==> config.mk <==
export PLATFORM = ihp-sg13g2
export DESIGN_NAME = lifo_stack
export DESIGN_NICKNAME = d
export VERILOG_FILES = /design/src/rtl/lifo_stack.sv
export SDC_FILE = /design/constraint.sdc
export NUM_CORES = 1
export LEC_CHECK = 0
export BUFFER_PORTS_ARGS = -buffer_cell sg13g2_buf_2
export CORE_UTILIZATION = 58
export CTS_CLUSTER_DIAMETER = 50
export DETAILED_ROUTE_END_ITERATION = 8
export PLACE_DENSITY_LB_ADDON = 0.15
export SLEW_MARGIN = 40
export SYNTH_ARGS = -nofsm -noshare
export SYNTH_HDL_FRONTEND = slang
export SYNTH_SLANG_ARGS = --single-unit
==> constraint.sdc <==
create_clock -name clk -period 1.2 [get_ports clk]
set_input_delay 0.06 -clock clk [delete_from_list [all_inputs] [get_ports clk]]
set_output_delay 0.06 -clock clk [all_outputs]
set_load 0.01 [all_outputs]
==> src/rtl/lifo_stack.sv <==
// Parametrised LIFO stack with swap/bypass on simultaneous push+pop, top-of-stack peek,
// almost-full watermark and sticky overflow/underflow flags.
module lifo_stack #(
  parameter int DEPTH     = 8,
  parameter int WIDTH     = 4,
  parameter int AF_MARGIN = 1,
  localparam int CW = $clog2(DEPTH) + 1,
  localparam int AW = (DEPTH > 1) ? $clog2(DEPTH) : 1
) (
  input  logic             clk,
  input  logic             rstn,
  input  logic             push,
  input  logic             pop,
  input  logic [WIDTH-1:0] data_in,
  input  logic             clr_err,
  output logic [WIDTH-1:0] data_out,
  output logic             data_valid,
  output logic [WIDTH-1:0] top,
  output logic [CW-1:0]    count,
  output logic             full,
  output logic             empty,
  output logic             almost_full,
  output logic             overflow,
  output logic             underflow
);

  localparam logic [CW-1:0] DEPTH_C = CW'(DEPTH);
  localparam logic [CW-1:0] AF_C    = CW'(DEPTH - AF_MARGIN);

  // A fresh error in the same cycle as a clear takes priority.
  function automatic logic sticky_next(input logic q, input logic clr, input logic set);
    return (q & ~clr) | set;
  endfunction

  logic [WIDTH-1:0] mem_q [DEPTH];
  logic [CW-1:0]    count_q, count_d;
  logic [WIDTH-1:0] data_out_q, data_out_d;
  logic             dv_q, dv_d;
  logic             ovf_q, ovf_d;
  logic             udf_q, udf_d;

  logic             is_empty, is_full;
  logic [CW-1:0]    cnt_m1;
  logic [AW-1:0]    top_idx;
  logic [AW-1:0]    wr_idx;
  logic             wr_en;
  logic             ovf_set, udf_set;

  assign is_empty = (count_q == '0);
  assign is_full  = (count_q == DEPTH_C);
  assign cnt_m1   = count_q - CW'(1);
  assign top_idx  = cnt_m1[AW-1:0];

  always_comb begin
    count_d    = count_q;
    data_out_d = data_out_q;
    dv_d       = 1'b0;
    wr_en      = 1'b0;
    wr_idx     = count_q[AW-1:0];
    ovf_set    = 1'b0;
    udf_set    = 1'b0;
    unique case ({push, pop})
      2'b10: begin
        if (is_full) begin
          ovf_set = 1'b1;
        end else begin
          wr_en   = 1'b1;
          count_d = count_q + CW'(1);
        end
      end
      2'b01: begin
        if (is_empty) begin
          udf_set = 1'b1;
        end else begin
          data_out_d = mem_q[top_idx];
          dv_d       = 1'b1;
          count_d    = cnt_m1;
        end
      end
      2'b11: begin
        dv_d = 1'b1;
        if (is_empty) begin
          data_out_d = data_in;
        end else begin
          // Swap: hand out the old top and overwrite it in place.
          data_out_d = mem_q[top_idx];
          wr_en      = 1'b1;
          wr_idx     = top_idx;
        end
      end
      default: ;
    endcase
    ovf_d = sticky_next(ovf_q, clr_err, ovf_set);
    udf_d = sticky_next(udf_q, clr_err, udf_set);
  end

  always_ff @(posedge clk) begin
    if (!rstn) begin
      count_q    <= '0;
      data_out_q <= '0;
      dv_q       <= 1'b0;
      ovf_q      <= 1'b0;
      udf_q      <= 1'b0;
    end else begin
      count_q    <= count_d;
      data_out_q <= data_out_d;
      dv_q       <= dv_d;
      ovf_q      <= ovf_d;
      udf_q      <= udf_d;
    end
  end

  always_ff @(posedge clk) begin
    if (rstn && wr_en) mem_q[wr_idx] <= data_in;
  end

  assign data_out    = data_out_q;
  assign data_valid  = dv_q;
  assign top         = is_empty ? '0 : mem_q[top_idx];
  assign count       = count_q;
  assign full        = is_full;
  assign empty       = is_empty;
  assign almost_full = (count_q >= AF_C);
  assign overflow    = ovf_q;
  assign underflow   = udf_q;

endmodule
==> results.py, run 1 <==
metrics = {
    "run_status": {
        "status": "finished, violations left",
        "violations": "negative setup slack",
    },
    "timing": {
        "fin_crit_sh_pct": 101,
        "slew-limit-headroom_pct": 90.1,
        "finClkSkew_ps": 14.4,
        "fmax_mhz": 822,
        "fin_crit_ps": 1220,
        "rsz0062_at_grt": "yes",
        "worst_slew_pin_slew_ps": 249,
        "final-hold-violation-count": 0,
        "setup_ws_ps": -16.1,
        "drv_fanout": 0,
        "drv_slew": 0,
        "setup_viol": 2,
    },
    "layout": {
        "syn2layout_area_growth_pct": 27.0,
        "antennaDiodeCount": 0,
        "layout-drive-gt1-share_pct": 22.3,
        "fin_area_um2": 5320,
        "nets": 356,
    },
    "synthesis": {
        "synth_compound_area_share_pct": 13.6,
        "synth_comb_area_leader": "multiplexers",
        "yosys_register_bits": 43,
        "avgSynthCellArea_um2": 17.9,
        "yosysSeqAreaShare_pct": 50.3,
        "yosys_warnings": 1,
        "synthSimpleGateAreaFrac_pct": 13.7,
        "synth_area_um2": 4190,
        "synth.distinct_cells": 31,
        "synth_xor_area_share_pct": 1.73,
        "synthCells": 234,
        "synthMuxAreaShare_pct": 14.7,
    },
    "global_route": {
        "gr-usage-all-layers_pct": 8.26,
        "grt_pass1_wl_um": 12700,
        "grt_max_degree": 9,
        "antenna_found_initial": 0,
        "grt_pass1_vias": 1944,
        "grt.overflow.total": 0,
    },
    "power_and_ir_drop": {
        "total_power_mw": 3.66,
        "vdd_drop_max_mv": 5.56,
        "leakage_nw": 140,
        "p_per_area_nw_per_um2": 687,
    },
    "cts": {
        "path_clk_slew_ps": 50,
        "clkSinkCount": 43,
        "cts_tree": "built",
        "cts_max_level": 3,
        "clk_latency_ps": 240,
        "cts_hold_buf": 0,
        "root_buffer": "buf_4",
        "cts_made_buffers": 9,
        "clk_path_buf_depth": 2,
    },
    "worst_setup_path": {
        "cp_max_fo": 5,
        "r2r-end": "mem_q[1][0]",
        "crit_path_max_incr_delay_ps": 220,
        "reg2reg_depth": 7,
        "cp_common_cell": "buf_1",
        "reg2reg_slack_ps": 0,
        "worstPathArrival_ps": 1160,
        "required_ps": 1140,
        "path_class": "reg2out",
        "cp-end-kind": "primary output",
        "worstPathCellList": "buf_8 > buf_1 > buf_1 > o21ai_1 > a21oi_1 > a21oi_2 > nor3_2 > buf_2",
        "r2r-start": "count[1]",
        "crit_start": "count[1]",
        "startpoint_type": "register",
        "crit_slowest_cell": "dfrbpq_2",
    },
    "placed_design": {
        "io_buffers": 26,
        "dpl.hpwl_um": 6190,
        "gp_congestion": 0.460,
        "placed_area_um2": 4820,
        "place_ws_ps": -25.2,
    },
    "drt": {
        "postRouteAntennaNets": 0,
        "vias_per_cell": 5.75,
        "initialDrtViolationCount": 123,
        "wirelength_um": 8410,
        "num_vias": 2011,
        "wl_per_cell_um": 24.0,
        "drc_errors": 0,
        "firstDrtPassIters": 4,
    },
    "die": {
        "taps": 0,
        "ioPinCount": 27,
        "rows": 22,
        "die_h_um": 120,
        "die-area_um2": 14400,
        "initial_utilization_pct": 59.6,
        "core_area_um2": 7030,
        "die_w_um": 120,
    },
    "worst_hold_path": {
        "hp-class": "in2reg",
        "worst_hold_startpoint": "data_in[2]",
        "min_path_cells": 2,
        "min_delay_worst_endpoint": "mem_q[0][2]",
    },
    "flow_run": {
        "drv_cap": 0,
    },
}
==> final cells by class <==
class,count,area (um2)
Clock buffer,9,131
Clock inverter,5,27.2
Fill cell,312,1710
Inverter,18,107
Multi-Input combinational cell,160,1920
Sequential cell,43,2110
Tie cell,43,312
Timing Repair Buffer,72,715
==> layer usage <==
metal	wire, um	global-route usage, %
Metal3	3700	12.9
Metal5	10	0
Metal4	442	0.133
Metal2	4250	21.0
==> power breakdown <==
part,internal (mW),total [mW],switching [mW]
logic,0.357,0.699,0.341
registers,2.25,2.33,0.0833
clock network,0.288,0.626,0.337
==> kinds of logic (layout without fill, tap and decap cells) <==
kind of cell | Yosys count | after routing
compound gates | 57 | 57
xor+xnor | 5 | 5
buf+inv | 30 | 104
flops | 43 | 43
mux | 34 | 34
other cells | 1 | 43
simple gates | 64 | 64
==> cells in the final DEF, fill, tap and decap left out, types with 6 or more instances in the layout <==
cell type,count
buf_2,33
a22oi_1,7
buf_1,30
mux2_1,34
tiehi,43
a21oi_2,6
o21ai_1,24
nor2_1,13
nand2b_1,12
dfrbpq_1,40
inv_1,20
nand3_1,6
a21oi_1,12
buf_4,13
==> through the flow <==
| stage | std cells | hold slack (ps) | util [%] | TNS, ps |
|---|---|---|---|---|
| CTS | 337 | 50.4 | 72.6 | -11.0 |
| detailed placement | 320 | 291 | 68.7 | -37.8 |
| floorplan | 276 | 207 | - | 0 |
| global placement | 320 | 289 | 68.7 | 0 |
| global route | 350 | 41.8 | 75.7 | -1050 |
| finish | 350 | 59.2 | 75.7 | -19.7 |
==> synthesized netlist by cell type (all sizes together) <==
| cell type | number | share of area (%) |
|---|---|---|
| nor4 | 3 | 0.78 |
| a21oi | 18 | 4.0 |
| xnor2 | 2 | 0.69 |
| nand3 | 6 | 1.3 |
| nor3 | 6 | 1.5 |
| dfrbpq | 43 | 50 |
| nand2b | 12 | 2.6 |
| a221oi | 4 | 1.4 |
| o21ai | 24 | 5.2 |
| and3 | 2 | 0.61 |
| nand3b | 2 | 0.61 |
| nand4 | 2 | 0.52 |
| buf | 12 | 3.3 |
| a22oi | 7 | 1.8 |
| and2 | 1 | 0.22 |
| inv | 18 | 2.5 |
| nor2 | 17 | 3.0 |
| mux2 | 34 | 15 |
| a21o | 4 | 1.2 |
| nor2b | 5 | 1.1 |
| xor2 | 3 | 1.0 |
| tiehi | 1 | 0.17 |
| nand2 | 8 | 1.5 |
==> what timing repair did <==
action | 4_1_cts | 5_1_grt
hold endpoints to repair | 0 | 0
gates resized for setup | 21 | 23
setup buffers | 3 | 13
pin swaps | 0 | 15
endpoints found under the setup margin | 6 | 28
cloned | 0 | 0
==> critical path, delay by kind of cell (launching register included) <==
| kind | cells | cell delay, ps |
|---|---|---|
| buf+inv | 4 | 390 |
| compound gates | 3 | 230 |
| flops | 1 | 220 |
| simple gates | 1 | 90 |
==> flip-flops by register name (all words and copies together), names as in the netlist <==
register,count
underflow,1
mem_q,32
count,4
data_valid,1
data_out,4
overflow,1
==> worst max-delay path by stage <==
stage               slack, ps  cells after the start     endpoint
global placement           20                      7       top[2]
floorplan                  70                      4  mem_q[2][0]
finish                    -20                      8       top[0]
CTS                       -10                      7       top[0]
detailed placement        -30                      7       top[0]
global route             -110                      8       top[0]
(Power assumes the default switching activity.)
==> run 2, diff against run 1 <==
--- a/config.mk
+++ b/config.mk
@@ -5,9 +5,9 @@
 export SDC_FILE = /design/constraint.sdc
 export NUM_CORES = 1
 export LEC_CHECK = 0
+export ABC_AREA = 1
 export BUFFER_PORTS_ARGS = -buffer_cell sg13g2_buf_2
-export CORE_UTILIZATION = 58
-export CTS_CLUSTER_DIAMETER = 50
+export CORE_UTILIZATION = 59
 export DETAILED_ROUTE_END_ITERATION = 8
 export PLACE_DENSITY_LB_ADDON = 0.15
 export SLEW_MARGIN = 40
==> run 2 against run 1 <==
  * The flow still finishes with violations (negative setup slack)
  * Core utilization grew 3.2 points
  * Worst setup slack lost 79 ps
  * Die area grew 3.0%
  * Power grew 10%
  * Sequential cell count is the same
  * First-iteration DRC count grew 31%
  * Cell count grew 29%
  * Largest cell class is now multi-input gates
  * Largest power group unchanged
  * Highest routed layer unchanged
==> results.py, run 2 <==
metrics = {
    "synthesis": {
        "synth.distinct_cells": 20,
        "yosysTopAreaCell": "dfrbpq_1",
        "yosys_register_bits": 43,
        "yosysSeqAreaShare_pct": 47.4,
        "yosys_warnings": 1,
        "ys.flop_type": "dfrbpq_1",
        "synth_area_um2": 4440,
        "avgSynthCellArea_um2": 13.5,
        "synth_common_cells": "nand2_1 (133), nand3_1 (44), dfrbpq_1 (43)",
        "synthCells": 330,
        "synth_most_common_cell": "nand2_1",
        "synthTopCellsByArea": "dfrbpq_1 (47%), nand2_1 (22%), nand3_1 (9.0%)",
        "synth_top_area_share_pct": 47.4,
    },
    "placed_design": {
        "dpl.hpwl_um": 6480,
        "gp_congestion": 0.483,
        "place_ws_ps": -25.4,
        "io_buffers": 26,
        "dp_cells": 424,
    },
    "worst_setup_path": {
        "cp_max_fo": 5,
        "required_ps": 1320,
        "reg2reg_depth": 10,
        "r2r-start": "count[1]",
        "path_class": "reg2reg",
        "startpoint_type": "register",
        "cp-end-kind": "register",
        "crit_start": "count[1]",
        "worstPathArrival_ps": 1420,
    },
    "worst_hold_path": {
        "min_path_cells": 3,
        "worst_hold_startpoint": "rstn",
        "hp-class": "in2reg",
    },
    "drt": {
        "wirelength_um": 8890,
        "drc_errors": 0,
        "firstDrtPassIters": 4,
        "initialDrtViolationCount": 161,
        "num_vias": 2420,
        "postRouteAntennaNets": 0,
        "vias_per_cell": 5.37,
        "wl_per_cell_um": 19.7,
    },
    "die": {
        "die_w_um": 122,
        "taps": 0,
        "core_area_um2": 7190,
        "die_h_um": 122,
        "initial_utilization_pct": 61.8,
        "die-area_um2": 14800,
        "rows": 22,
        "ioPinCount": 27,
    },
    "layout": {
        "fin_util_pct": 78.9,
        "mostFrequentLayoutCells": "nand2_1 (110), buf_2 (50), nand3_1 (44), tiehi (43), dfrbpq_1 (40)",
        "top_register": "mem_q",
        "nFillCells": 323,
        "layout_commonest_cell": "nand2_1",
        "antennaDiodeCount": 0,
        "syn2layout_area_growth_pct": 27.7,
        "final_cells": 451,
        "nets": 457,
        "largest_register_ffs": 32,
        "layout-drive-gt1-share_pct": 25.7,
    },
    "timing": {
        "worst_slew_pin_slew_ps": 186,
        "drv_slew": 0,
        "hold-worst-slack_ps": 28.6,
        "slew-limit-headroom_pct": 92.6,
        "final-hold-violation-count": 0,
        "fin_crit_sh_pct": 108,
        "setup_ws_ps": -94.7,
        "setup_viol": 36,
        "fin_crit_ps": 1290,
        "finClkSkew_ps": 5.57,
        "fmax_mhz": 772,
        "drv_fanout": 0,
        "rsz0062_at_grt": "yes",
    },
    "global_route": {
        "antenna_found_initial": 0,
        "grt.overflow.total": 0,
        "grt_pass1_wl_um": 13600,
        "grt_pass1_vias": 2346,
        "gr-usage-all-layers_pct": 8.42,
        "grt_max_degree": 9,
    },
    "cts": {
        "clk_path_buf_depth": 2,
        "cts_hold_buf": 0,
        "path_clk_slew_ps": 50,
        "clk_latency_ps": 230,
        "cts_tree": "built",
        "clkSinkCount": 43,
        "cts_max_level": 3,
        "cts_made_buffers": 9,
        "root_buffer": "buf_4",
    },
    "power_and_ir_drop": {
        "vdd_drop_max_mv": 5.66,
        "leakage_nw": 128,
        "p_per_area_nw_per_um2": 712,
        "total_power_mw": 4.04,
    },
    "run_status": {
        "status": "finished, violations left",
        "violations": "negative setup slack",
    },
    "flow_run": {
        "drv_cap": 0,
    },
}
run 2: changes by cell type after synthesis, moves of 10 or more:
cell | previous run | this run
nor2b_1 | 5 | 15
nand2_1 | 7 | 133
mux2_1 | 34 | 0
o21ai_1 | 24 | 7
nand3_1 | 6 | 44
nand2b_1 | 12 | 2
run 2: area by class of cell:
type / instances / area [um2] / share of cell area [%]
flip-flops and latches: 43 / 2110 / 37.2
multi-input cells: 253 / 2180 / 38.5
clock inverters: 5 / 27.2 / 0.480
tie cells: 43 / 312 / 5.50
repair buffers: 79 / 782 / 13.8
inverters: 19 / 122 / 2.14
clock buffers: 9 / 131 / 2.30
run 2: path summary, 6_finish.rpt:
check | endpoint | slack (ps)
hold / removal | count[3] | 30
setup reg to reg | mem_q[2][1] | -90
setup / recovery | mem_q[2][1] | -90
hold reg to reg | mem_q[5][2] | 290
run 2: cell families (layout without fill, tap and decap cells):
| family | Yosys count | in the layout | synth area share, % |
|---|---|---|---|
| other | 1 | 43 | 0.163 |
| AO/OA/AOI/OAI | 23 | 23 | 4.90 |
| AND/OR/NAND/NOR | 227 | 227 | 40.8 |
| XOR/XNOR | 3 | 3 | 0.980 |
| flip-flops | 43 | 43 | 47.4 |
| buffers and inverters | 33 | 112 | 5.76 |
run 2: where the power goes:
| group | internal, mW | switching (mW) |
|---|---|---|
| registers | 2.43 | 0.141 |
| clock network | 0.288 | 0.336 |
| logic | 0.390 | 0.459 |
run 2: critical path, stage by stage, from the launching register on:
cell      delay [ps]
dfrbpq_2         200
nor2_2            80
buf_1             90
nand3_1          150
nand2_2          120
o21ai_1          120
nor2_2           130
buf_2            110
nand2_2           90
nand2_2           60
nand2_2           40
run 2: what timing repair did:
action	CTS	global route
cloned	0	0
pin swaps	7	33
setup buffers	6	8
gates resized for setup	14	47
endpoints found under the setup margin	32	44
endpoints found under the hold margin	0	0
run 2: routing by layer:
| layer | up-vias | wire, um | GRT usage [%] |
|---|---|---|---|
| Metal3 | 106 | 3680 | 12.8 |
| Metal1 | 1272 | - | - |
| Metal5 | - | 39 | 0 |
| Metal4 | 7 | 573 | 0.0322 |
| Metal2 | 1035 | 4600 | 21.9 |
run 2: per-stage QoR:
step	setup TNS, ps	area (um2)
6_report	-1740	5670
5_1_grt	-5780	5670
4_1_cts	-171	5450
3_5_place_dp	-72.0	5220
3_3_place_gp	0	5220
2_1_floorplan	0	4750
==> run 3, diff against run 2 <==
--- a/config.mk
+++ b/config.mk
@@ -9,7 +9,9 @@
 export BUFFER_PORTS_ARGS = -buffer_cell sg13g2_buf_2
 export CORE_UTILIZATION = 59
 export DETAILED_ROUTE_END_ITERATION = 8
+export GPL_ROUTABILITY_DRIVEN = 0
 export PLACE_DENSITY_LB_ADDON = 0.15
+export SETUP_SLACK_MARGIN = 0.1
 export SLEW_MARGIN = 40
 export SYNTH_ARGS = -nofsm -noshare
 export SYNTH_HDL_FRONTEND = slang
==> run 3 against run 2 <==
  * The run still ends with negative setup slack unresolved
  * Largest cell class unchanged
  * Non-clock buffer count up 10
  * Worst setup slack improved by 8.4 ps
  * Via count up 7.3%
  * Critical endpoint is now mem_q[2][0]
  * Sequential cell count is the same
  * Die area stayed put
  * Largest power group unchanged
==> results.py, run 3 (same netlist as run 2, synthesis figures left out) <==
metrics = {
    "drt": {
        "dr_wl_metal3_um": 3870,
        "num_vias": 2596,
        "drc_errors": 0,
        "postRouteAntennaNets": 0,
        "firstDrtPassIters": 4,
        "wl_metal2_um": 5400,
        "vias_per_cell": 5.61,
        "metal4WireLength_um": 948,
        "wl_per_cell_um": 22.3,
        "wirelength_um": 10300,
        "topRoutingLayerUsed": "Metal5",
        "initialDrtViolationCount": 142,
    },
    "worst_setup_path": {
        "worstPathArrival_ps": 1400,
        "startpoint_type": "register",
        "r2r-start": "count[1]",
        "reg2reg_depth": 9,
        "required_ps": 1320,
        "path_class": "reg2reg",
        "cp-end-kind": "register",
        "cp_max_fo": 7,
        "r2r-end": "mem_q[2][0]",
        "reg2reg_slack_ps": -90,
    },
    "die": {
        "die_w_um": 122,
        "ioPinCount": 27,
        "die-area_um2": 14800,
        "taps": 0,
        "initial_utilization_pct": 61.8,
        "die_h_um": 122,
        "rows": 22,
        "core_area_um2": 7190,
    },
    "cts": {
        "clk_path_buf_depth": 2,
        "cts_tree": "built",
        "cts_made_buffers": 9,
        "root_buffer": "buf_4",
        "cts_max_level": 3,
        "clk_latency_ps": 230,
        "clkSinkCount": 43,
        "cts_hold_buf": 0,
        "path_clk_slew_ps": 50,
    },
    "layout": {
        "multiInputGateArea_um2": 2300,
        "fin_util_pct": 83.2,
        "mostFrequentLayoutCells": "nand2_1 (84), nand2_2 (57), nand3_1 (44), tiehi (43), buf_2 (43)",
        "top_register": "mem_q",
        "largest_register_ffs": 32,
        "layout_commonest_cell": "nand2_1",
        "nFillCells": 275,
        "antennaDiodeCount": 0,
        "layout-drive-gt1-share_pct": 32.2,
        "seq_area_um2": 2110,
        "nets": 467,
        "syn2layout_area_growth_pct": 34.6,
    },
    "timing": {
        "fin_crit_sh_pct": 107,
        "tns_ps": -988,
        "setup_ws_ps": -86.3,
        "worst_slew_pin_slew_ps": 212,
        "finClkSkew_ps": 6.15,
        "fin_crit_ps": 1290,
        "rsz0062_at_grt": "yes",
        "fmax_mhz": 777,
        "drv_slew": 0,
        "slew-limit-headroom_pct": 91.5,
        "final-hold-violation-count": 0,
        "setup_viol": 29,
        "drv_fanout": 0,
    },
    "worst_hold_path": {
        "min_path_cells": 3,
        "min_delay_worst_endpoint": "count[1]",
        "worst_hold_startpoint": "rstn",
        "hp-class": "in2reg",
    },
    "global_route": {
        "grt.overflow.total": 0,
        "gr-usage-all-layers_pct": 8.82,
        "antenna_found_initial": 0,
        "grt_pass1_vias": 2422,
        "grt_pass1_wl_um": 14600,
        "grt_max_degree": 9,
    },
    "power_and_ir_drop": {
        "p_per_area_nw_per_um2": 702,
        "vdd_drop_max_mv": 6.26,
        "leakage_nw": 120,
    },
    "placed_design": {
        "io_buffers": 26,
        "dpl.hpwl_um": 6460,
    },
    "flow_run": {
        "drv_cap": 0,
    },
    "run_status": {
        "violations": "negative setup slack",
        "status": "finished, violations left",
    },
}
run 3: layout make-up:
class                           count  share of cell area, %
Clock buffer                       11                   2.43
Timing Repair Buffer               89                   15.8
Inverter                           19                   2.28
Multi-Input combinational cell    253                   38.4
Clock inverter                      5                  0.455
Sequential cell                    43                   35.3
Tie cell                           43                   5.22
run 3: layer usage:
| layer | global-route usage, % | vias to the layer above |
|---|---|---|
| Metal2 | 24.2 | 1153 |
| Metal5 | 0 | - |
| Metal1 | - | 1300 |
| Metal4 | 0 | 4 |
| Metal3 | 12.5 | 139 |
run 3: how the worst max path moves through the flow:
stage	slack (ps)	from	depth (start not counted)	endpoint
5_1_grt	-150	count[1]	9	top[0]
4_1_cts	-30	count[0]	8	top[1]
3_5_place_dp	-20	count[1]	11	mem_q[2][2]
3_3_place_gp	40	count[1]	11	mem_q[1][2]
2_1_floorplan	90	count[1]	9	mem_q[0][0]
6_report	-90	count[1]	9	mem_q[2][0]
run 3: repair_timing:
action                                 in CTS  in global routing
setup endpoints to repair                  43                 46
endpoints found under the hold margin       0                  0
setup buffers                              17                 11
pin swaps                                  25                 23
gates resized for setup                    51                 45
run 3: worst max-delay path, stage by stage, from the launching register on:
cell,delay (ps)
dfrbpq_2,200
nor2_2,100
nand3_1,150
nand2_2,110
o21ai_1,140
nor2_2,140
buf_8,110
nand2_2,100
nand2_2,70
nand2_2,50
run 3: stage by stage:
| step | instance area, um2 | setup WS, ps | std cells | total power [mW] | hold slack [ps] |
|---|---|---|---|---|---|
| after global routing | 5980 | -146 | 463 | 4.38 | 24.2 |
| after floorplan | 4770 | 85.7 | 372 | 3.01 | 147 |
| after global placement | 5150 | 35.0 | 419 | 3.24 | 266 |
| after detailed placement | 5150 | -15.2 | 419 | 3.27 | 266 |
| after CTS | 5660 | -28.5 | 452 | 4.03 | 26.9 |
| final | 5980 | -86.3 | 463 | 4.20 | 43.7 |
run 3: where the power goes:
group	total (mW)	switching, mW	internal (mW)
clock	0.660	0.353	0.307
sequential	2.58	0.156	2.43
combinational	0.957	0.514	0.442
